This run uses the IHP SG13G2 PDK with a modified .lib file. The gates' delay, capacitance and power values were changed, so the results differ from those of the original IHP SG13G2. The other PDK files (.lef, .gds, wire RC) are unchanged.

`config.mk`:
```
export PLATFORM = ihp-sg13g2
export DESIGN_NAME = instruction_loader
export DESIGN_NICKNAME = d
export VERILOG_FILES = /design/src/rtl/instruction_loader_pkg.sv /design/src/rtl/loader_checksum.sv /design/src/rtl/instruction_loader.sv
export SDC_FILE = /design/constraint.sdc
export NUM_CORES = 1
export LEC_CHECK = 0
export BUFFER_PORTS_ARGS = -buffer_cell sg13g2_buf_2
export CAP_MARGIN = 25
export CORE_ASPECT_RATIO = 1.5
export CORE_MARGIN = 22
export CORE_UTILIZATION = 60
export CTS_BUF_LIST = sg13g2_buf_16
export DETAILED_ROUTE_END_ITERATION = 10
export GPL_TIMING_DRIVEN = 0
export LIB_FILES = /design/modified/sg13g2_stdcell_typ_1p20V_25C.lib
export PLACE_DENSITY = 0.84
export SETUP_SLACK_MARGIN = 0.05
export SYNTH_ARGS = -nofsm -noshare
export SYNTH_HDL_FRONTEND = slang
export SYNTH_HIERARCHICAL = 1
export SYNTH_SLANG_ARGS = --single-unit
```
`constraint.sdc`:
```
create_clock -name clk -period 8 [get_ports clk]
set_clock_uncertainty 0.1 [all_clocks]
set_input_delay 0.4 -clock clk [delete_from_list [all_inputs] [get_ports clk]]
set_output_delay 0.4 -clock clk [all_outputs]
set_load 0.02 [all_outputs]
```
`src/rtl/instruction_loader_pkg.sv`:
```
// Shared types and constants for the boot-time instruction loader.
// Fallback values for the memory geometry; the project normally supplies them from defines.v.
`ifndef INSTRUCTION_LEN
`define INSTRUCTION_LEN 32
`endif
`ifndef INSTRUCTION_MEM_SIZE
`define INSTRUCTION_MEM_SIZE 1024
`endif

package instruction_loader_pkg;

    localparam int unsigned LEN_W           = 16;
    localparam int unsigned BYTES_PER_INSTR = 4;
    localparam int unsigned CNT_W           = LEN_W + 2;

    typedef enum logic [2:0] {
        IDLE,
        LEN_HI,
        LEN_LO,
        LOAD,
        CHECK,
        DONE,
        ERROR
    } state_t;

    // Payload size in bytes for an instruction count taken from the header.
    function automatic logic [CNT_W-1:0] image_bytes(input logic [LEN_W-1:0] n);
        return CNT_W'(n) * CNT_W'(BYTES_PER_INSTR);
    endfunction

endpackage

```
`src/rtl/loader_checksum.sv`:
```
// Clearable running XOR over the payload bytes, compared against a trailing byte.
module loader_checksum (
    input  logic       clk,
    input  logic       rst,
    input  logic       clr,
    input  logic       en,
    input  logic [7:0] data,
    input  logic [7:0] expected,
    output logic       match_c
);

    logic [7:0] acc;

    always_ff @(posedge clk or posedge rst) begin
        if (rst) begin
            acc <= '0;
        end else if (clr) begin
            acc <= '0;
        end else if (en) begin
            acc <= acc ^ data;
        end
    end

    assign match_c = (acc == expected);

endmodule

```
`src/rtl/instruction_loader.sv`:
```
// Writes a length-prefixed byte-stream image into instruction memory and holds the CPU until done.
// Optional trailing XOR checksum is compiled in with LOADER_CHECKSUM_EN.
module instruction_loader
    import instruction_loader_pkg::*;
#(
    parameter int unsigned MEM_SIZE = `INSTRUCTION_MEM_SIZE,
    parameter int unsigned ADDR_W   = `INSTRUCTION_LEN
) (
    input  logic              clk,
    input  logic              rst,
    input  logic              start,
    input  logic              in_valid,
    input  logic [7:0]        in_data,
    output logic              in_ready,
    output logic              mem_wr_en,
    output logic [ADDR_W-1:0] mem_wr_addr,
    output logic [7:0]        mem_wr_byte,
    output logic              cpu_hold,
    output logic              done,
    output logic              error
);

`ifdef LOADER_CHECKSUM_EN
    localparam state_t AFTER_LOAD = CHECK;
`else
    localparam state_t AFTER_LOAD = DONE;
`endif

    state_t            state, state_next;
    logic [7:0]        len_hi, len_hi_next;
    logic [CNT_W-1:0]  left, left_next;
    logic [ADDR_W-1:0] addr, addr_next;
    logic              wr_en_next;
    logic [ADDR_W-1:0] wr_addr_next;
    logic [7:0]        wr_byte_next;
    logic [CNT_W-1:0]  total_c;
    logic              accept_c;

    assign accept_c = in_valid && in_ready;
    assign total_c  = image_bytes({len_hi, in_data});

`ifdef LOADER_CHECKSUM_EN
    logic ck_clr, ck_en, ck_match;

    loader_checksum u_checksum (
        .clk      (clk),
        .rst      (rst),
        .clr      (ck_clr),
        .en       (ck_en),
        .data     (in_data),
        .expected (in_data),
        .match_c  (ck_match)
    );
`endif

    // Next-state, counters and write-port values.
    always_comb begin
        state_next   = state;
        len_hi_next  = len_hi;
        left_next    = left;
        addr_next    = addr;
        wr_en_next   = 1'b0;
        wr_addr_next = mem_wr_addr;
        wr_byte_next = mem_wr_byte;
`ifdef LOADER_CHECKSUM_EN
        ck_clr       = 1'b0;
        ck_en        = 1'b0;
`endif
        case (state)
            IDLE, DONE, ERROR: begin
                if (start) begin
                    state_next = LEN_HI;
                    addr_next  = '0;
`ifdef LOADER_CHECKSUM_EN
                    ck_clr     = 1'b1;
`endif
                end
            end
            LEN_HI: begin
                if (accept_c) begin
                    len_hi_next = in_data;
                    state_next  = LEN_LO;
                end
            end
            LEN_LO: begin
                if (accept_c) begin
                    left_next = total_c;
                    if (total_c == CNT_W'(0)) begin
                        state_next = AFTER_LOAD;
                    end else if (32'(total_c) > MEM_SIZE) begin
                        state_next = ERROR;
                    end else begin
                        state_next = LOAD;
                    end
                end
            end
            LOAD: begin
                if (accept_c) begin
                    wr_en_next   = 1'b1;
                    wr_addr_next = addr;
                    wr_byte_next = in_data;
                    addr_next    = addr + ADDR_W'(1);
                    left_next    = left - CNT_W'(1);
`ifdef LOADER_CHECKSUM_EN
                    ck_en        = 1'b1;
`endif
                    if (left == CNT_W'(1)) begin
                        state_next = AFTER_LOAD;
                    end
                end
            end
`ifdef LOADER_CHECKSUM_EN
            CHECK: begin
                if (accept_c) begin
                    state_next = ck_match ? DONE : ERROR;
                end
            end
`endif
            default: state_next = IDLE;
        endcase
    end

    // Status outputs are decoded from the next state so they change on the accepting edge.
    always_ff @(posedge clk or posedge rst) begin
        if (rst) begin
            state       <= IDLE;
            len_hi      <= '0;
            left        <= '0;
            addr        <= '0;
            in_ready    <= 1'b0;
            mem_wr_en   <= 1'b0;
            mem_wr_addr <= '0;
            mem_wr_byte <= '0;
            cpu_hold    <= 1'b1;
            done        <= 1'b0;
            error       <= 1'b0;
        end else begin
            state       <= state_next;
            len_hi      <= len_hi_next;
            left        <= left_next;
            addr        <= addr_next;
            in_ready    <= state_next inside {LEN_HI, LEN_LO, LOAD, CHECK};
            mem_wr_en   <= wr_en_next;
            mem_wr_addr <= wr_addr_next;
            mem_wr_byte <= wr_byte_next;
            cpu_hold    <= (state_next != DONE);
            done        <= (state_next == DONE);
            error       <= (state_next == ERROR);
        end
    end

endmodule

```
`ihp-sg13g2_excerpts/config.mk`:
```
# Excerpt of ihp-sg13g2/config.mk
# The design's config.mk overrides what is set with ?=.
export DONT_USE_CELLS += \
sg13g2_lgcp_1 \
sg13g2_sighold \
sg13g2_slgcp_1 \
sg13g2_dfrbp_2
export IO_PLACER_V ?= Metal2
export IO_PLACER_H ?= Metal3
export MIN_ROUTING_LAYER    ?= Metal2
export MAX_ROUTING_LAYER    ?= Metal5
```
`ihp-sg13g2_excerpts/tech.lef`:
```
# Excerpt of ihp-sg13g2/lef/sg13g2_tech.lef
LAYER Metal2
  TYPE ROUTING ;
  DIRECTION VERTICAL ;
  PITCH 0.48 ;
  WIDTH 0.20 ;
END Metal2
LAYER Metal3
  TYPE ROUTING ;
  DIRECTION HORIZONTAL ;
  PITCH 0.42 ;
  WIDTH 0.20 ;
END Metal3
LAYER Metal4
  TYPE ROUTING ;
  DIRECTION VERTICAL ;
  PITCH 0.48 ;
  WIDTH 0.20 ;
END Metal4
LAYER Metal5
  TYPE ROUTING ;
  DIRECTION HORIZONTAL ;
  PITCH 0.42 ;
  WIDTH 0.20 ;
END Metal5
# Excerpt of ihp-sg13g2/lef/sg13g2_stdcell.lef
SITE CoreSite
  CLASS CORE ;
  SIZE 0.48 BY 3.78 ;
END CoreSite
```
`ihp-sg13g2_excerpts/setRC.tcl`:
```
# Excerpt of ihp-sg13g2/setRC.tcl
# kohm/um and pF/um, for estimates until the routed wires are extracted.
set_layer_rc -layer Metal2 -resistance 2.53519E-03 -capacitance 1.69121E-04
set_layer_rc -layer Metal3 -resistance 1.54329E-03 -capacitance 1.82832E-04
set_layer_rc -layer Metal4 -resistance 6.31424E-04 -capacitance 1.66454E-04
set_layer_rc -layer Metal5 -resistance 6.84051E-04 -capacitance 8.57431E-05
set_wire_rc -signal -resistance 2.07259E-03 -capacitance 1.73072E-04
set_wire_rc -clock -resistance 2.48603E-03 -capacitance 1.44812E-04
```
`ihp-sg13g2_excerpts/modified/cells.lib`:
```
/* modified .lib (not the original values) */
/* Excerpt of the modified library that the flow read. It holds, for a selection of cell families,
   the type with the most instances after synthesis of the first run. Some cells of the worst setup
   path after layout of the first run are included. Some of that path's arcs have their delay table,
   with only the index points near the path's slews and loads. Further tables are examples, with
   their first few index points only. Other cells, attributes and tables are omitted. */
/* /design/modified/sg13g2_stdcell_typ_1p20V_25C.lib (modified) */
library (sg13g2_stdcell_typ_1p20V_25C) {
  delay_model : table_lookup;
  capacitive_load_unit (1,pf);
  leakage_power_unit : "1pW";
  time_unit : "1ns";
  voltage_unit : "1V";
  nom_voltage : 1.2;
  power_lut_template (POWER_7x7ds1) {
    variable_1 : input_transition_time;
    variable_2 : total_output_net_capacitance;
  }
  lu_table_template (TIMING_DELAY_7x7ds1) {
    variable_1 : input_net_transition;
    variable_2 : total_output_net_capacitance;
  }
  power_lut_template (passive_POWER_7x1ds1) {
    variable_1 : input_transition_time;
  }
  cell (sg13g2_a21oi_1) {
    area : 9.072;
    cell_leakage_power : 113.332;
    pin (Y) {
      direction : "output";
      function : "!((A1*A2)+B1)";
      timing () {
        related_pin : "A2";
        timing_sense : negative_unate;
        timing_type : combinational;
        cell_fall (TIMING_DELAY_7x7ds1) {
          index_1 ("0.0966, 0.174");
          index_2 ("0.001, 0.0234");
          values ( \
            "0.11604, 0.280933", \
            "0.146329, 0.332677" \
          );
        }
      }
    }
    pin (A1) {
      direction : "input";
      capacitance : 0.00331531;
    }
    pin (A2) {
      direction : "input";
      capacitance : 0.00335444;
    }
    pin (B1) {
      direction : "input";
      capacitance : 0.00316612;
    }
  }
  cell (sg13g2_and2_1) {
    area : 9.072;
    cell_leakage_power : 85.3182;
    pin (X) {
      direction : "output";
      function : "(A*B)";
      timing () {
        related_pin : "A";
        timing_sense : positive_unate;
        timing_type : combinational;
        cell_rise (TIMING_DELAY_7x7ds1) {
          index_1 ("0.0186, 0.0966");
          index_2 ("0.001, 0.0234, 0.039");
          values ( \
            "0.0895016, 0.182361, 0.24136", \
            "0.132958, 0.227131, 0.286027" \
          );
        }
      }
    }
    pin (A) {
      direction : "input";
      capacitance : 0.00300022;
    }
    pin (B) {
      direction : "input";
      capacitance : 0.00299262;
    }
  }
  cell (sg13g2_buf_1) {
    area : 7.2576;
    cell_leakage_power : 110.317;
    pin (X) {
      direction : "output";
      function : "A";
    }
    pin (A) {
      direction : "input";
      capacitance : 0.00255763;
    }
  }
  cell (sg13g2_buf_4) {
    area : 14.5152;
    pin (X) {
      direction : "output";
      function : "A";
      timing () {
        related_pin : "A";
        timing_sense : positive_unate;
        timing_type : combinational;
        cell_rise (TIMING_DELAY_7x7ds1) {
          index_1 ("0.0186, 0.0966, 0.174");
          index_2 ("0.001, 0.0936");
          values ( \
            "0.11338, 0.234355", \
            "0.180099, 0.302966", \
            "0.22731, 0.354134" \
          );
        }
      }
    }
    pin (A) {
      direction : "input";
      capacitance : 0.00418343;
    }
  }
  cell (sg13g2_dfrbpq_1) {
    area : 48.9888;
    cell_leakage_power : 444.149;
    pin (Q) {
      direction : "output";
      function : "IQ";
      timing () {
        related_pin : "CLK";
        timing_sense : non_unate;
        timing_type : rising_edge;
        cell_rise (TIMING_DELAY_7x7ds1) {
          index_1 ("0.0186, 0.0966, 0.174");
          index_2 ("0.001, 0.0234, 0.039");
          values ( \
            "0.162564, 0.230418, 0.275467", \
            "0.201638, 0.27009, 0.315259", \
            "0.228334, 0.29666, 0.341818" \
          );
        }
      }
    }
    pin (CLK) {
      direction : "input";
      capacitance : 0.00326822;
      internal_power () {
        rise_power (passive_POWER_7x1ds1) {
          index_1 ("0.0186, 0.0966");
          values ( \
            "0.0157969, 0.0152445" \
          );
        }
      }
    }
    pin (D) {
      direction : "input";
      capacitance : 0.00167515;
    }
    pin (RESET_B) {
      direction : "input";
      capacitance : 0.00600226;
    }
    ff (IQ,IQN) {
      clear : "RESET_B'";
      clocked_on : "CLK";
      next_state : "D";
    }
  }
  cell (sg13g2_inv_1) {
    area : 5.4432;
    cell_leakage_power : 43.4722;
    pin (Y) {
      direction : "output";
      function : "!(A)";
      timing () {
        related_pin : "A";
        timing_sense : negative_unate;
        timing_type : combinational;
        cell_rise (TIMING_DELAY_7x7ds1) {
          index_1 ("0.0966, 0.174, 0.3294, 0.6408");
          index_2 ("0.001, 0.0234, 0.039");
          values ( \
            "0.0585551, 0.187247, 0.253343", \
            "0.0727052, 0.236714, 0.310518", \
            "0.0903315, 0.313238, 0.406329", \
            "0.111015, 0.424373, 0.549881" \
          );
        }
      }
    }
    pin (A) {
      direction : "input";
      capacitance : 0.00378503;
    }
  }
  cell (sg13g2_mux2_1) {
    area : 18.144;
    cell_leakage_power : 221.705;
    pin (X) {
      direction : "output";
      function : "(!S*A0)+(S*A1)";
      timing () {
        related_pin : "A0";
        timing_sense : positive_unate;
        timing_type : combinational;
        cell_rise (TIMING_DELAY_7x7ds1) {
          index_1 ("0.0186, 0.0966");
          index_2 ("0.001, 0.0234");
          values ( \
            "0.112756, 0.213546", \
            "0.163441, 0.264706" \
          );
        }
      }
      internal_power () {
        related_pin : "S";
        rise_power (POWER_7x7ds1) {
          index_1 ("0.0186, 0.0966, 0.174");
          index_2 ("0.001, 0.0234");
          values ( \
            "0.0126167, 0.0131457", \
            "0.0124897, 0.012992", \
            "0.0124464, 0.0128502" \
          );
        }
      }
    }
    pin (A0) {
      direction : "input";
      capacitance : 0.00344788;
    }
    pin (A1) {
      direction : "input";
      capacitance : 0.00357692;
    }
    pin (S) {
      direction : "input";
      capacitance : 0.00626238;
    }
  }
  cell (sg13g2_nand2_1) {
    area : 7.2576;
    cell_leakage_power : 56.8719;
    pin (Y) {
      direction : "output";
      function : "!(A*B)";
      timing () {
        related_pin : "A";
        timing_sense : negative_unate;
        timing_type : combinational;
        cell_fall (TIMING_DELAY_7x7ds1) {
          index_1 ("0.174, 0.3294");
          index_2 ("0.001, 0.0234");
          values ( \
            "0.106552, 0.325941", \
            "0.135001, 0.416591" \
          );
        }
      }
    }
    pin (A) {
      direction : "input";
      capacitance : 0.0031168;
    }
    pin (B) {
      direction : "input";
      capacitance : 0.00321637;
    }
  }
  cell (sg13g2_nor2_1) {
    area : 7.2576;
    cell_leakage_power : 53.9003;
    pin (Y) {
      direction : "output";
      function : "!(A+B)";
    }
    pin (A) {
      direction : "input";
      capacitance : 0.003588;
    }
    pin (B) {
      direction : "input";
      capacitance : 0.00344449;
    }
  }
  cell (sg13g2_nor2b_1) {
    area : 9.072;
    pin (Y) {
      direction : "output";
      function : "!(A+!B_N)";
      timing () {
        related_pin : "B_N";
        timing_sense : positive_unate;
        timing_type : combinational;
        cell_rise (TIMING_DELAY_7x7ds1) {
          index_1 ("0.174, 0.3294");
          index_2 ("0.001, 0.0234");
          values ( \
            "0.186674, 0.380327", \
            "0.23176, 0.426584" \
          );
        }
      }
    }
    pin (A) {
      direction : "input";
      capacitance : 0.00344971;
    }
    pin (B_N) {
      direction : "input";
      capacitance : 0.0026738;
    }
  }
  cell (sg13g2_o21ai_1) {
    area : 9.072;
    cell_leakage_power : 68.3856;
    pin (Y) {
      direction : "output";
      function : "!((A1+A2)*B1)";
      timing () {
        related_pin : "A1";
        timing_sense : negative_unate;
        timing_type : combinational;
        cell_rise (TIMING_DELAY_7x7ds1) {
          index_1 ("0.174, 0.3294, 0.6408");
          index_2 ("0.001, 0.0234, 0.039");
          values ( \
            "0.171965, 0.428485, 0.591616", \
            "0.211672, 0.505127, 0.675107", \
            "0.267364, 0.63274, 0.824046" \
          );
        }
      }
      internal_power () {
        related_pin : "B1";
        rise_power (POWER_7x7ds1) {
          index_1 ("0.0186, 0.0966");
          index_2 ("0.001, 0.0234, 0.039");
          values ( \
            "0.00331419, 0.00431921, 0.00430429", \
            "0.00301405, 0.00385732, 0.00393358" \
          );
        }
      }
    }
    pin (A1) {
      direction : "input";
      capacitance : 0.00337155;
    }
    pin (A2) {
      direction : "input";
      capacitance : 0.0033406;
    }
    pin (B1) {
      direction : "input";
      capacitance : 0.00320963;
    }
  }
  cell (sg13g2_or3_2) {
    area : 14.5152;
    cell_leakage_power : 165.273;
    pin (X) {
      direction : "output";
      function : "(A+B+C)";
      timing () {
        related_pin : "A";
        timing_sense : positive_unate;
        timing_type : combinational;
        cell_rise (TIMING_DELAY_7x7ds1) {
          index_1 ("0.0186, 0.0966");
          index_2 ("0.001, 0.0468, 0.078");
          values ( \
            "0.0826603, 0.16442, 0.213179", \
            "0.131252, 0.213796, 0.262414" \
          );
        }
      }
    }
    pin (A) {
      direction : "input";
      capacitance : 0.00307697;
    }
    pin (B) {
      direction : "input";
      capacitance : 0.00300063;
    }
    pin (C) {
      direction : "input";
      capacitance : 0.00285208;
    }
  }
  cell (sg13g2_xor2_1) {
    area : 14.5152;
    cell_leakage_power : 146.005;
    pin (X) {
      direction : "output";
      function : "(A^B)";
      timing () {
        related_pin : "A";
        timing_sense : non_unate;
        timing_type : combinational;
        cell_rise (TIMING_DELAY_7x7ds1) {
          index_1 ("0.0186, 0.0966");
          index_2 ("0.001, 0.0234, 0.039");
          values ( \
            "0.062837, 0.204014, 0.300705", \
            "0.0934534, 0.239431, 0.336437" \
          );
        }
      }
    }
    pin (A) {
      direction : "input";
      capacitance : 0.00626234;
    }
    pin (B) {
      direction : "input";
      capacitance : 0.00559781;
    }
  }
}
```
# results with the modified .lib
# Word level (Yosys, flattened, before mapping)

Cells that the tools add are included.

Register bits: 106
Bits in latches: 0
Bits in writable memories: 0
Bits in read-only memories: 0
Bits of input ports: 12
Output and inout bits: 45
Word-level logic and storage cells: 57
Memories kept: 0

$add $sub $neg: 2
$mul: 0
Div/mod/pow operators: 0
$lt $le $gt $ge: 1
Eq/ne operators: 16
Shifts and indexed selects: 0
Mux-type cells: 16
Bitwise operators: 0
Reduce and logical (&&, ||, !) cells: 11

Operators with widths:

| kind                  | number |
|---|---|
| $mux 32               | 2 |
| $pmux 32 s2           | 1 |
| $mux 18               | 2 |
| $pmux 18 s2           | 1 |
| $add 32x1->32 const B | 1 |
| $mux 3                | 7 |
| $eq 18x1->1 const B   | 1 |
| $gt 18x11->1 const B  | 1 |
| $logic_not 18->1      | 1 |
| $sub 18x1->18 const B | 1 |
| $eq 3x3->1 const B    | 5 |
| $eq 3x2->1 const B    | 4 |
| $pmux 3 s4            | 1 |
| $eq 3x1->1 const B    | 2 |
| $ne 2x2->1 const B    | 3 |
| $reduce_and 3->1      | 2 |
| $reduce_and 2->1      | 2 |
| $reduce_bool 2->1     | 2 |
| $reduce_bool 4->1     | 1 |
| $logic_not 3->1       | 1 |
| $ne 3x3->1 const B    | 1 |
| $reduce_or 3->1       | 1 |
| $mux 1                | 2 |
| $logic_and 1x1->1     | 1 |

# Longest topological paths before layout

Gate-level depths: netlist of the first run.

Depth in word-level cells: 7
Mapped depth: 10
Mapped depth without buffers: 6

# Least setup slack after synthesis of the first run

Ideal clock, no wire load.

Path type: reg-to-reg
Start: reg addr[4]
End: reg addr[23]
Library setup time: 0.128 ns
Data arrival time: 2.222 ns
Data required time: 7.772 ns
Path slack: 5.550 ns
Cell stages (with the launch flop): 7
Buffers on the path: 1
Period minus slack after synthesis: 2.450 ns
Path through: dfrbpq_1 > nand4_1 > nor4_2 > and4_2 > buf_4 > nand4_1 > mux2_1

Word-level cells in the longest chain between the ends: 3

RTL lines:

| element                | RTL line                  | source |
|---|---|---|
| from (decl)            | instruction_loader.sv:32  | `logic [ADDR_W-1:0] addr, addr_next;` |
| from (signal assigned) | instruction_loader.sv:141 | `addr <= addr_next;` |
| $add 32x1->32          | instruction_loader.sv:102 | `addr_next = addr + ADDR_W'(1);` |
| $mux 32                | instruction_loader.sv:98  | `if (accept_c) begin` |
| $pmux 32 s2            | instruction_loader.sv:69  | `case (state)` |

No other way between the ends. The select of a mux whose other input is x is not followed.
A chain may end at the register's enable or synchronous reset.

# Worst setup path in the final report of the first run

Start: reg state[0]
End: reg addr[28]

Word-level cells in the longest chain between the ends: 4
Elaborated cells between the ends (all ways): 10
Those cells by class: eq/ne: 5; mux: 1; reduce/logical: 4

RTL lines:

| element                                                          | RTL line                  | source |
|---|---|---|
| from (decl)                                                      | instruction_loader.sv:29  | `state_t state, state_next;` |
| from (signal assigned)                                           | instruction_loader.sv:138 | `state <= state_next;` |
| $eq 3x3->1 or $logic_not 3->1 (tied branches)                    | instruction_loader.sv:69  |  |
| $reduce_or 3->1                                                  | instruction_loader.sv:69  |  |
| $ne 2x2->1 (no source line) or $reduce_bool 2->1 (tied branches) | -                         |  |
| $reduce_and 3->1 (no source line)                                | -                         |  |

Parallel ways exist; a longest one is shown, timed or not.

# The excerpt's cells in the synthesized netlist of the first run

Cells by type:

| cell             | number | total area (um^2) |
|---|---|---|
| dfrbpq_1         | 106    | 5192.8 |
| o21ai_1          | 48     | 435.5 |
| mux2_1           | 42     | 762.0 |
| nor2_1           | 36     | 261.3 |
| nand2_1          | 31     | 225.0 |
| inv_1            | 30     | 163.3 |
| buf_1            | 28     | 203.2 |
| a21oi_1          | 23     | 208.7 |
| xor2_1           | 10     | 145.2 |
| and2_1           | 9      | 81.6 |
| buf_4            | 4      | 58.1 |
| or3_2            | 4      | 58.1 |
| nor2b_1          | 3      | 27.2 |
| other types (21) | 131    | 1462.0 |
| all cells        | 505    | 9283.8 |

# Cell delays on the worst setup path of the routed design of the first run

Extracted parasitics: loads include the wires, and delays are computed at the effective capacitance, not at the whole load.

Path type: reg-to-reg
Launch clock arrival: 0.3891 ns

Arc by arc:

| cell     | timing arc | edge in and out | wire delay to the input (ns) | slew at the input (ns) | output load (pF) | cell delay (ns) |
|---|---|---|---|---|---|---|
| dfrbpq_1 | CLK -> Q   | rise -> rise    | 0.0000                       | 0.0461                 | 0.0036           | 0.1842 |
| buf_1    | A -> X     | rise -> rise    | 0.0000                       | 0.0275                 | 0.0116           | 0.1350 |
| buf_1    | A -> X     | rise -> rise    | 0.0002                       | 0.0886                 | 0.0353           | 0.2861 |
| nor2b_1  | B_N -> Y   | rise -> rise    | 0.0004                       | 0.2388                 | 0.0184           | 0.3560 |
| nand2_1  | A -> Y     | rise -> fall    | 0.0002                       | 0.2836                 | 0.0030           | 0.1497 |
| buf_1    | A -> X     | fall -> fall    | 0.0000                       | 0.1160                 | 0.0348           | 0.2765 |
| inv_1    | A -> Y     | fall -> rise    | 0.0006                       | 0.1817                 | 0.0089           | 0.1327 |
| buf_4    | A -> X     | rise -> rise    | 0.0000                       | 0.1047                 | 0.0207           | 0.2111 |
| buf_1    | A -> X     | rise -> rise    | 0.0002                       | 0.0639                 | 0.0436           | 0.3055 |
| nand4_1  | A -> Y     | rise -> fall    | 0.0000                       | 0.2918                 | 0.0152           | 0.4297 |
| buf_4    | A -> X     | fall -> fall    | 0.0002                       | 0.3784                 | 0.0141           | 0.2837 |
| buf_1    | A -> X     | fall -> fall    | 0.0001                       | 0.0660                 | 0.0362           | 0.2514 |
| o21ai_1  | A1 -> Y    | fall -> rise    | 0.0006                       | 0.1879                 | 0.0058           | 0.2306 |
| a21oi_1  | A2 -> Y    | rise -> fall    | 0.0000                       | 0.1588                 | 0.0027           | 0.1542 |

Data arrival time: 3.7781 ns
Data required time: 8.1489 ns
Path slack: 4.3708 ns

# results with the modified .lib
==> impl_metrics.yaml, run 1 <==
status:
  status: "complete, but fails checks"
  failed_checks: "max-fanout violations"
synthesis:
  ys_warn_count: 3
  ys_seq_elements: 106
  synth_comb_area_leader: "simple AND/OR/NAND/NOR gates"
  ys_types: 34
  yosys.area_share.simple: 0.1798
  synth.area.mux_share: 0.08423
  syn_inst: 505
  synth-main-ff-cell: "dfrbpq_1"
  synth_xor_area_frac: 0.02033
  synth.avg_cell_area_um2: 18.38
  synth_nets: 517
  synth_area_mm2: 0.009284
  synth_compound_area_frac: 0.1071
  yosysSeqAreaShare: 0.5593
placement:
  dpl_cell_area_mm2: 0.01010
  dpl.hpwl_um: 14160
  place.gp.congestion: 0.5170
  port_buffers: 56
grt:
  grt_pass1_wl_um: 29110
  grt_antenna_before_repair: 0
  grt_usage: 0.09023
  grt_pass1_vias: 4298
  grt_overflow: 0
  grt_max_degree: 17
sta:
  rsz0062_at_grt: "false"
  relSlewSlack: 0.7415
  slew_violations: 0
  totalNegativeSetupSlack_ns: 0
  period_needed_ns: 3.629
  hold_viol: 0
  fin_crit_sh: 0.4536
  drv_fanout: 1
  worstMarginPinSlew_ns: 0.6481
  fmax_mhz: 275.5
  setup_viol_count_final: 0
finish:
  antenna_cells: 0
  fin_area_mm2: 0.01090
  area_growth_pct: 17.41
  layout-drive-gt1-share: 0.1422
  fin_nets: 634
clock_network:
  hold_buffers: 0
  htreeDepth: 4
  insertion_delay_ns: 0.40
  cts_sinks: 106
  cts_setup_buffers: 0
  ctsLongestPathBuffers: 2
  cts_root_buffer: "buf_16"
  ctsResizeCount: 0
  cts_tree: "done"
  cts_buffers: 17
  clk_pin_slew_ns: 0.05
route:
  ant_nets: 0
  firstDrtPassIters: 4
  wl_per_cell_um: 29.23
  viasPerCell: 6.853
  drt-total-wl_um: 18300
  drtIter0Drc: 382
  drc: 0
  vias: 4290
die:
  num_tap_cells: 0
  die_area_mm2: 0.02858
  start_util: 0.6063
  core_area_mm2: 0.01531
  die_h_um: 196.4
  die_x_um: 145.6
  rows: 40
  io_pins: 57
worst_setup_path:
  required_ns: 8.15
  path_max_fanout: 8
  arrival_ns: 3.78
  critPathLaunchType: "flop"
  end_kind: "flop"
  worstReg2RegEnd: "addr[28]"
  r2r_cells: 13
  regToRegSetupSlack_ns: 4.37
  timing.rr.start: "state[0]"
  criticalPathCategory: "reg -> reg"
hold_path:
  holdPathStages: 2
  hold_end: "mem_wr_byte[5]"
  hp-class: "in -> reg"
  hp-start: "in_data[5]"
power:
  ir_worst_vdd_mv: 2.890
  leakagePower_nw: 260.2
  power_density_mw_per_mm2: 228.9
job:
  maxCapViolCount: 0
-- critical path, stage by stage, from the launching register on --
cell and delay (ns):
dfrbpq_1 0.18, buf_1 0.14, buf_1 0.29, nor2b_1 0.36
nand2_1 0.15, buf_1 0.28, inv_1 0.13, buf_4 0.21
buf_1 0.31, nand4_1 0.43, buf_4 0.28, buf_1 0.25
o21ai_1 0.23, a21oi_1 0.15
-- sequential cells by signal, summed over array words and instances, names as in the netlist --
name	count
addr	32
mem_wr_addr	32
left	18
len_hi	8
mem_wr_byte	8
state	3
cpu_hold	1
done	1
error	1
in_ready	1
mem_wr_en	1
-- report_power, final --
part	switching [W]	internal (W)	total [W]
Clock	0.000168	0.000532	0.000701
Combinational	0.000242	0.000250	0.000492
Sequential	0.0000555	0.00125	0.00130
-- cell families (layout without fill, tap and decap cells) --
logic type / after synthesis / after routing
muxes: 43 / 43
DFF: 106 / 106
buffers and inverters: 64 / 185
AOI/OAI and AO/OA: 100 / 100
and+or+nand+nor: 179 / 179
xor gates and xnor gates: 13 / 13
-- layout by cell type, fill, tap and decap left out --
cell type / netlist / layout
mux2_2: 1 / 1
or2_1: 3 / 3
nor4_1: 4 / 4
and2_1: 9 / 9
nor3_1: 20 / 20
and4_2: 2 / 2
dfrbpq_1: 106 / 106
or4_1: 2 / 2
buf_1: 28 / 70
o21ai_1: 48 / 48
a21o_1: 15 / 15
buf_8: 1 / 1
buf_16: 0 / 17
a21oi_1: 23 / 23
xnor2_1: 3 / 3
nand4_1: 22 / 22
a22oi_1: 12 / 12
mux2_1: 42 / 42
nor4_2: 2 / 2
nand2_1: 31 / 31
buf_4: 4 / 4
nand2b_1: 8 / 8
buf_2: 1 / 57
and4_1: 3 / 3
nand3b_1: 3 / 3
inv_1: 30 / 36
and3_1: 3 / 3
nor2_2: 1 / 1
or3_2: 4 / 4
nor2_1: 36 / 36
xor2_1: 10 / 10
a221oi_1: 2 / 2
nor2b_1: 3 / 3
or3_1: 2 / 2
nand3_1: 21 / 21
-- layer usage --
metal | track usage | vias up | wire length [um]
Metal1 | - | 2101 | -
Metal2 | 0.2581 | 1998 | 10140
Metal5 | 0 | - | 0
Metal3 | 0.1155 | 191 | 6717
Metal4 | 0.006304 | 0 | 1443
-- worst max path at each step --
stage                to  slack (ns)      from  cells after the start
5_1_grt        addr[28]        4.07  state[0]                     13
2_1_floorplan   addr[0]        4.14       rst                      1
3_3_place_gp       done        3.19       rst                      2
4_1_cts        addr[30]        4.42  state[1]                     13
6_report       addr[28]        4.37  state[0]                     13
3_5_place_dp   addr[28]        4.46  state[0]                     13
-- stage by stage --
step | utilization | power, W | hold slack [ns] | setup slack (ns) | instances
global placement | 0.6395 | 0.001773 | 0.2429 | 3.185 | 561
CTS | 0.7118 | 0.002499 | 0.2010 | 4.420 | 626
global route | 0.7118 | 0.002565 | 0.1994 | 4.071 | 626
floorplan | - | 0.001647 | 0.2321 | 4.136 | 505
detailed placement | 0.6594 | 0.001804 | 0.2464 | 4.461 | 603
finish | 0.7118 | 0.002495 | 0.2379 | 4.371 | 626
-- area by class of cell --
cell class	instances	area (um^2)
Sequential cell	106	5193
Fill cell	672	4413
Multi-Input combinational cell	335	3634
Timing Repair Buffer	98	812.9
Clock buffer	17	771.1
Buffer	34	293.9
Inverter	30	163.3
Clock inverter	6	32.66
-- Yosys cell counts, types with 8 or more instances --
cell type  count  area share
a21oi_1       23       0.022
dfrbpq_1     106        0.56
and2_1         9      0.0088
nor3_1        20       0.020
nand2_1       31       0.024
nand4_1       22       0.026
buf_1         28       0.022
nand2b_1       8      0.0078
a21o_1        15       0.021
nor2_1        36       0.028
inv_1         30       0.018
nand3_1       21       0.021
xor2_1        10       0.016
a22oi_1       12       0.014
o21ai_1       48       0.047
mux2_1        42       0.082
Note: power is estimated with default switching activity, not from simulation.
==> inputs of run 2 (changes only) <==
--- a/config.mk
+++ b/config.mk
@@ -9,12 +9,12 @@
 export CAP_MARGIN = 25
 export CORE_ASPECT_RATIO = 1.5
 export CORE_MARGIN = 22
-export CORE_UTILIZATION = 60
+export CORE_UTILIZATION = 53
 export CTS_BUF_LIST = sg13g2_buf_16
 export DETAILED_ROUTE_END_ITERATION = 10
 export GPL_TIMING_DRIVEN = 0
 export LIB_FILES = /design/modified/sg13g2_stdcell_typ_1p20V_25C.lib
-export PLACE_DENSITY = 0.84
+export PLACE_DENSITY = 0.78
 export SETUP_SLACK_MARGIN = 0.05
 export SYNTH_ARGS = -nofsm -noshare
 export SYNTH_HDL_FRONTEND = slang
==> constraint.sdc (replaced) <==
create_clock -name clk -period 3.2 [get_ports clk]
set_clock_uncertainty 0.1 [all_clocks]
set_input_delay 0.16 -clock clk [delete_from_list [all_inputs] [get_ports clk]]
set_output_delay 0.16 -clock clk [all_outputs]
set_load 0.02 [all_outputs]
# results with the modified .lib
==> run 2 against run 1 <==
Critical endpoint is now left[2]. Core utilization decreased by 6.2 points. Via count increased by 2.4%. Sequential share of layout area decreased by 0.83 points. Flip-flop and latch count unchanged. Clock-buffer cell count unchanged. Combinational power increased to 2.6 times the previous value. The flow still finishes with violations (max-fanout violations). Largest cell class unchanged. Register-to-register slack got worse by 4.1 ns.
==> impl_metrics.yaml, run 2 (synthesis gave the netlist of run 1 again) <==
grt:
  grt_pass1_wl_um: 29300
  grt_max_degree: 17
  grt_antenna_before_repair: 0
  grt_overflow: 0
  grt_usage: 0.08307
  grt_pass1_vias: 4267
sta:
  drv_fanout: 1
  worstMarginPinSlew_ns: 0.7360
  period_needed_ns: 2.914
  hold_viol: 0
  slew_violations: 0
  fmax_mhz: 343.2
  rsz0062_at_grt: "false"
  setup_viol_count_final: 0
  relSlewSlack: 0.7065
  fin_crit_sh: 0.9105
  totalNegativeSetupSlack_ns: 0
hold_path:
  hold_end: "len_hi[0]"
  hp-class: "in -> reg"
  holdPathStages: 3
  hp-start: "in_data[0]"
clock_network:
  ctsLongestPathBuffers: 2
  htreeDepth: 4
  insertion_delay_ns: 0.39
  cts_root_buffer: "buf_16"
  cts_buffers: 17
  cts_tree: "done"
  clk_pin_slew_ns: 0.05
  cts_sinks: 106
worst_setup_path:
  cp_slowest_stage_delay_ns: 0.38
  worstReg2RegEnd: "left[2]"
  criticalPathCategory: "reg -> reg"
  regToRegSetupSlack_ns: 0.29
  end_kind: "flop"
  path_max_fanout: 8
  arrival_ns: 3.04
  cp_common_cell: "buf_1"
  required_ns: 3.32
  timing.rr.start: "state[0]"
  critPathLaunchType: "flop"
  slowest_stage: "buf_1"
  crit_path_cell_trace: "buf_1, buf_4, nor2b_2, buf_1, buf_1, buf_1, buf_1, nand3_1, o21ai_1, a22oi_1"
  r2r_cells: 10
status:
  status: "complete, but fails checks"
  failed_checks: "max-fanout violations"
die:
  die_area_mm2: 0.03134
  rows: 42
  num_tap_cells: 0
  die_x_um: 152.1
  die_h_um: 206.1
  io_pins: 57
  start_util: 0.5439
  core_area_mm2: 0.01707
placement:
  port_buffers: 56
  dpl.hpwl_um: 14340
  dp.cells: 602
  place.gp.congestion: 0.5060
route:
  drc: 0
  drtIter0Drc: 368
  ant_nets: 0
  wl_per_cell_um: 29.68
  firstDrtPassIters: 4
  drt-total-wl_um: 18910
  vias: 4391
  viasPerCell: 6.893
power:
  ir_worst_vdd_mv: 4.910
  leakagePower_nw: 326.6
  p_total_w: 0.006307
  power_density_mw_per_mm2: 568.5
finish:
  stdcell_count: 637
  layout-drive-gt1-share: 0.1570
  antenna_cells: 0
  area_growth_pct: 19.50
  regArea_mm2: 0.005193
  layout_commonest_cell: "dfrbpq_1"
  fill_cells: 804
  fin_nets: 645
  reg.largest.list: "addr: 32 flops, mem_wr_addr: 32 flops, left: 18 flops"
  multi_input_area_mm2: 0.003638
  mostFrequentLayoutCells: "dfrbpq_1, buf_1, buf_2"
job:
  maxCapViolCount: 0
## run 2: final cells by class
cell class / instances / share of cell area
clock inverters: 6 / 0.002944
plain buffers: 34 / 0.02715
repair buffers: 109 / 0.08962
inverters: 30 / 0.01488
flip-flops and latches: 106 / 0.4680
multi-input cells: 335 / 0.3279
clock buffers: 17 / 0.06950
## run 2: critical path: cells and delay by family (launching register included)
family | cells | cell delay [ns]
and+or+nand+nor | 2 | 0.48
buffers and inverters | 6 | 1.62
DFF | 1 | 0.19
AOI/OAI and AO/OA | 2 | 0.36
## run 2: stage by stage
step                      hold WS [ns]    util  cell area [um^2]  setup WS, ns
after CTS                     0.002895  0.6464             11030       0.09367
after global placement          0.2455  0.5738              9794        0.2702
after global routing           0.01957  0.6500             11100       0.05301
after detailed placement        0.2552  0.5912             10090       -0.3296
final                          0.02080  0.6500             11100        0.2863
after floorplan                 0.2007       -              9286        0.7499
## run 2: timing repair
action,CTS,global route
hold endpoints to repair,11,0
hold buffers,7,0
setup endpoints to repair,32,16
setup buffers,1,4
pin swaps,1,3
resized for setup,8,6
## run 2: metal layers
| layer | vias to the layer above | GRT usage | routed length (um) |
|---|---|---|---|
| Metal1 | 2118 | - | - |
| Metal5 | - | 0 | 85 |
| Metal2 | 2044 | 0.2390 | 9965 |
| Metal3 | 219 | 0.1057 | 7039 |
| Metal4 | 10 | 0.006680 | 1816 |
## run 2: worst max path at each step
stage                    end  slack (ns)     start
global placement    addr[30]        0.27   addr[4]
CTS                 addr[30]        0.09  state[1]
global route        addr[28]        0.05  state[0]
floorplan           addr[23]        0.75   addr[4]
detailed placement  addr[28]       -0.33  state[1]
finish               left[2]        0.29  state[0]
## run 2: report_power, final
group          internal (W)  switching (W)
logic              0.000669       0.000621
registers           0.00312       0.000146
clock network       0.00133       0.000425
total               0.00512        0.00119
==> inputs of run 3 (changes only) <==
--- a/config.mk
+++ b/config.mk
@@ -9,12 +9,12 @@
 export CAP_MARGIN = 25
 export CORE_ASPECT_RATIO = 1.5
 export CORE_MARGIN = 22
-export CORE_UTILIZATION = 53
+export CORE_UTILIZATION = 58
 export CTS_BUF_LIST = sg13g2_buf_16
 export DETAILED_ROUTE_END_ITERATION = 10
 export GPL_TIMING_DRIVEN = 0
 export LIB_FILES = /design/modified/sg13g2_stdcell_typ_1p20V_25C.lib
-export PLACE_DENSITY = 0.78
+export PLACE_DENSITY = 0.81
 export SETUP_SLACK_MARGIN = 0.05
 export SYNTH_ARGS = -nofsm -noshare
 export SYNTH_HDL_FRONTEND = slang
==> constraint.sdc (replaced) <==
create_clock -name clk -period 2.8 [get_ports clk]
set_clock_uncertainty 0.1 [all_clocks]
set_input_delay 0.14 -clock clk [delete_from_list [all_inputs] [get_ports clk]]
set_output_delay 0.14 -clock clk [all_outputs]
set_load 0.02 [all_outputs]
# results with the modified .lib
==> run 3 against run 2 <==
The flow still finishes with violations (max-fanout violations). Core utilization increased by 6.7 points. Critical endpoint is now addr[26]. Combinational power is 16% higher. Critical path type unchanged. Register-to-register slack got worse by 0.06 ns. Flip-flop and latch count stayed put. Total power is 15% higher. Worst setup slack got worse by 0.060 ns.
==> impl_metrics.yaml, run 3 (synthesis gave the netlist of run 1 again) <==
status:
  status: "complete, but fails checks"
  failed_checks: "max-fanout violations"
sta:
  drv_fanout: 1
  worstMarginPinSlew_ns: 0.5963
  hold_viol: 0
  fmax_mhz: 388.5
  rsz0062_at_grt: "true"
  finalWorstSetupSlack_ns: 0.2261
  slew_violations: 0
  fin_crit_sh: 0.9192
  relSlewSlack: 0.7622
  period_needed_ns: 2.574
  setup_viol_count_final: 0
  whs_ns: 0.2027
hold_path:
  holdPathStages: 4
  hp-class: "in -> reg"
  hold_end: "state[1]"
  hp-start: "start"
grt:
  grt_pass1_wl_um: 28640
  grt_overflow: 0
  grt_antenna_before_repair: 0
  grt_pass1_vias: 4173
  grt_max_degree: 17
  grt_usage: 0.08798
job:
  maxCapViolCount: 0
worst_setup_path:
  cp_slowest_stage_delay_ns: 0.24
  cp_common_cell: "buf_8"
  slowest_stage: "nand4_1"
  crit_path_cell_trace: "buf_8, and3_2, nand2_2, buf_8, inv_1, buf_4, buf_8, nand4_1, buf_4, buf_1, o21ai_1, a21oi_1"
  required_ns: 2.95
  regToRegSetupSlack_ns: 0.23
  critPathLaunchType: "flop"
  worstReg2RegEnd: "addr[26]"
  r2r_cells: 12
  arrival_ns: 2.72
  startpoint: "state[1]"
  end_kind: "flop"
  path_max_fanout: 8
  criticalPathCategory: "reg -> reg"
  timing.rr.start: "state[1]"
power:
  power_density_mw_per_mm2: 646.5
  switching_share: 0.1878
  ir_worst_vdd_mv: 5.216
  p_total_w: 0.007237
  p_seq_frac: 0.516
  p_int_w: 0.005878
  p_clk_frac: 0.277
  leakagePower_nw: 267.2
  power_frac_comb: 0.207
  p_sw_w: 0.001359
clock_network:
  clk_pin_slew_ns: 0.05
  cts_sinks: 106
  cts_buffers: 17
  cts_root_buffer: "buf_16"
  insertion_delay_ns: 0.39
  htreeDepth: 4
  cts_tree: "done"
  ctsLongestPathBuffers: 2
finish:
  layout_commonest_cell: "dfrbpq_1"
  layout-drive-gt1-share: 0.1622
  antenna_cells: 0
  final_core_util: 0.7174
  fin_nets: 649
  area_growth_pct: 20.58
  mostFrequentLayoutCells: "dfrbpq_1, buf_1, buf_2"
  reg.largest.list: "addr: 32 flops, mem_wr_addr: 32 flops, left: 18 flops"
placement:
  port_buffers: 56
  place_ws_ns: -0.8196
  place.gp.congestion: 0.5042
  dpl.hpwl_um: 13810
route:
  vias: 4396
  drc: 0
  wl_per_cell_um: 28.82
  viasPerCell: 6.858
  ant_nets: 0
  drtIter0Drc: 376
  firstDrtPassIters: 4
  drt-total-wl_um: 18470
die:
  die_h_um: 199.0
  core_area_mm2: 0.01560
  num_tap_cells: 0
  io_pins: 57
  rows: 40
  die_area_mm2: 0.02931
  start_util: 0.5950
  die_x_um: 147.3
run 3: worst max path at each step:
stage	endpoint	cells after the start
finish	addr[26]	12
detailed placement	addr[28]	13
global placement	addr[30]	6
CTS	addr[26]	8
floorplan	addr[23]	6
global route	addr[26]	12
run 3: through the flow:
| step | setup TNS (ns) | instances | instance area, um^2 |
|---|---|---|---|
| 6_report | 0 | 641 | 11190 |
| 5_1_grt | 0 | 641 | 11190 |
| 4_1_cts | 0 | 638 | 11150 |
| 3_5_place_dp | -19.54 | 603 | 10100 |
| 3_3_place_gp | -0.6631 | 561 | 9794 |
| 2_1_floorplan | 0 | 505 | 9286 |
run 3: area by class of cell:
cell class,count,area (um^2)
timing repair buffer,116,1085
fill,679,4409
clock inverter,6,32.66
inverter,30,165.1
multi-input combinational,335,3660
clock buffer,17,771.1
buffer,31,288.5
sequential,106,5193
run 3: per-layer routing:
layer	GRT usage	share of wire	wire length, um	up-vias
Metal2	0.2487	0.55	10160	2073
Metal4	0.004603	0.066	1225	0
Metal5	0	0	0	-
Metal1	-	-	-	2138
Metal3	0.1161	0.38	7083	185
run 3: power by group through the flow:
stage	Clock [W]	Combinational (W)	Sequential, W
after floorplan	0	0.000894	0.00379
after global placement	0	0.00128	0.00376
after detailed placement	0	0.00139	0.00376
after CTS	0.00202	0.00148	0.00372
after global routing	0.00207	0.00160	0.00376
final	0.00200	0.00150	0.00373
run 3: what timing repair did:
item,4_1_cts,5_1_grt
pin swaps,3,5
setup buffers,6,4
endpoints found under the setup margin,59,19
endpoints found under the hold margin,15,0
resized for setup,17,5
cloned,0,0
hold buffers,8,0
run 3: worst max-delay path, delay by kind of cell, from the launching register on:
| kind | cells | cell delay [ns] |
|---|---|---|
| AO/OA/AOI/OAI | 2 | 0.36 |
| buffers and inverters | 7 | 1.15 |
| flip-flops | 1 | 0.23 |
| AND/OR/NAND/NOR | 3 | 0.59 |
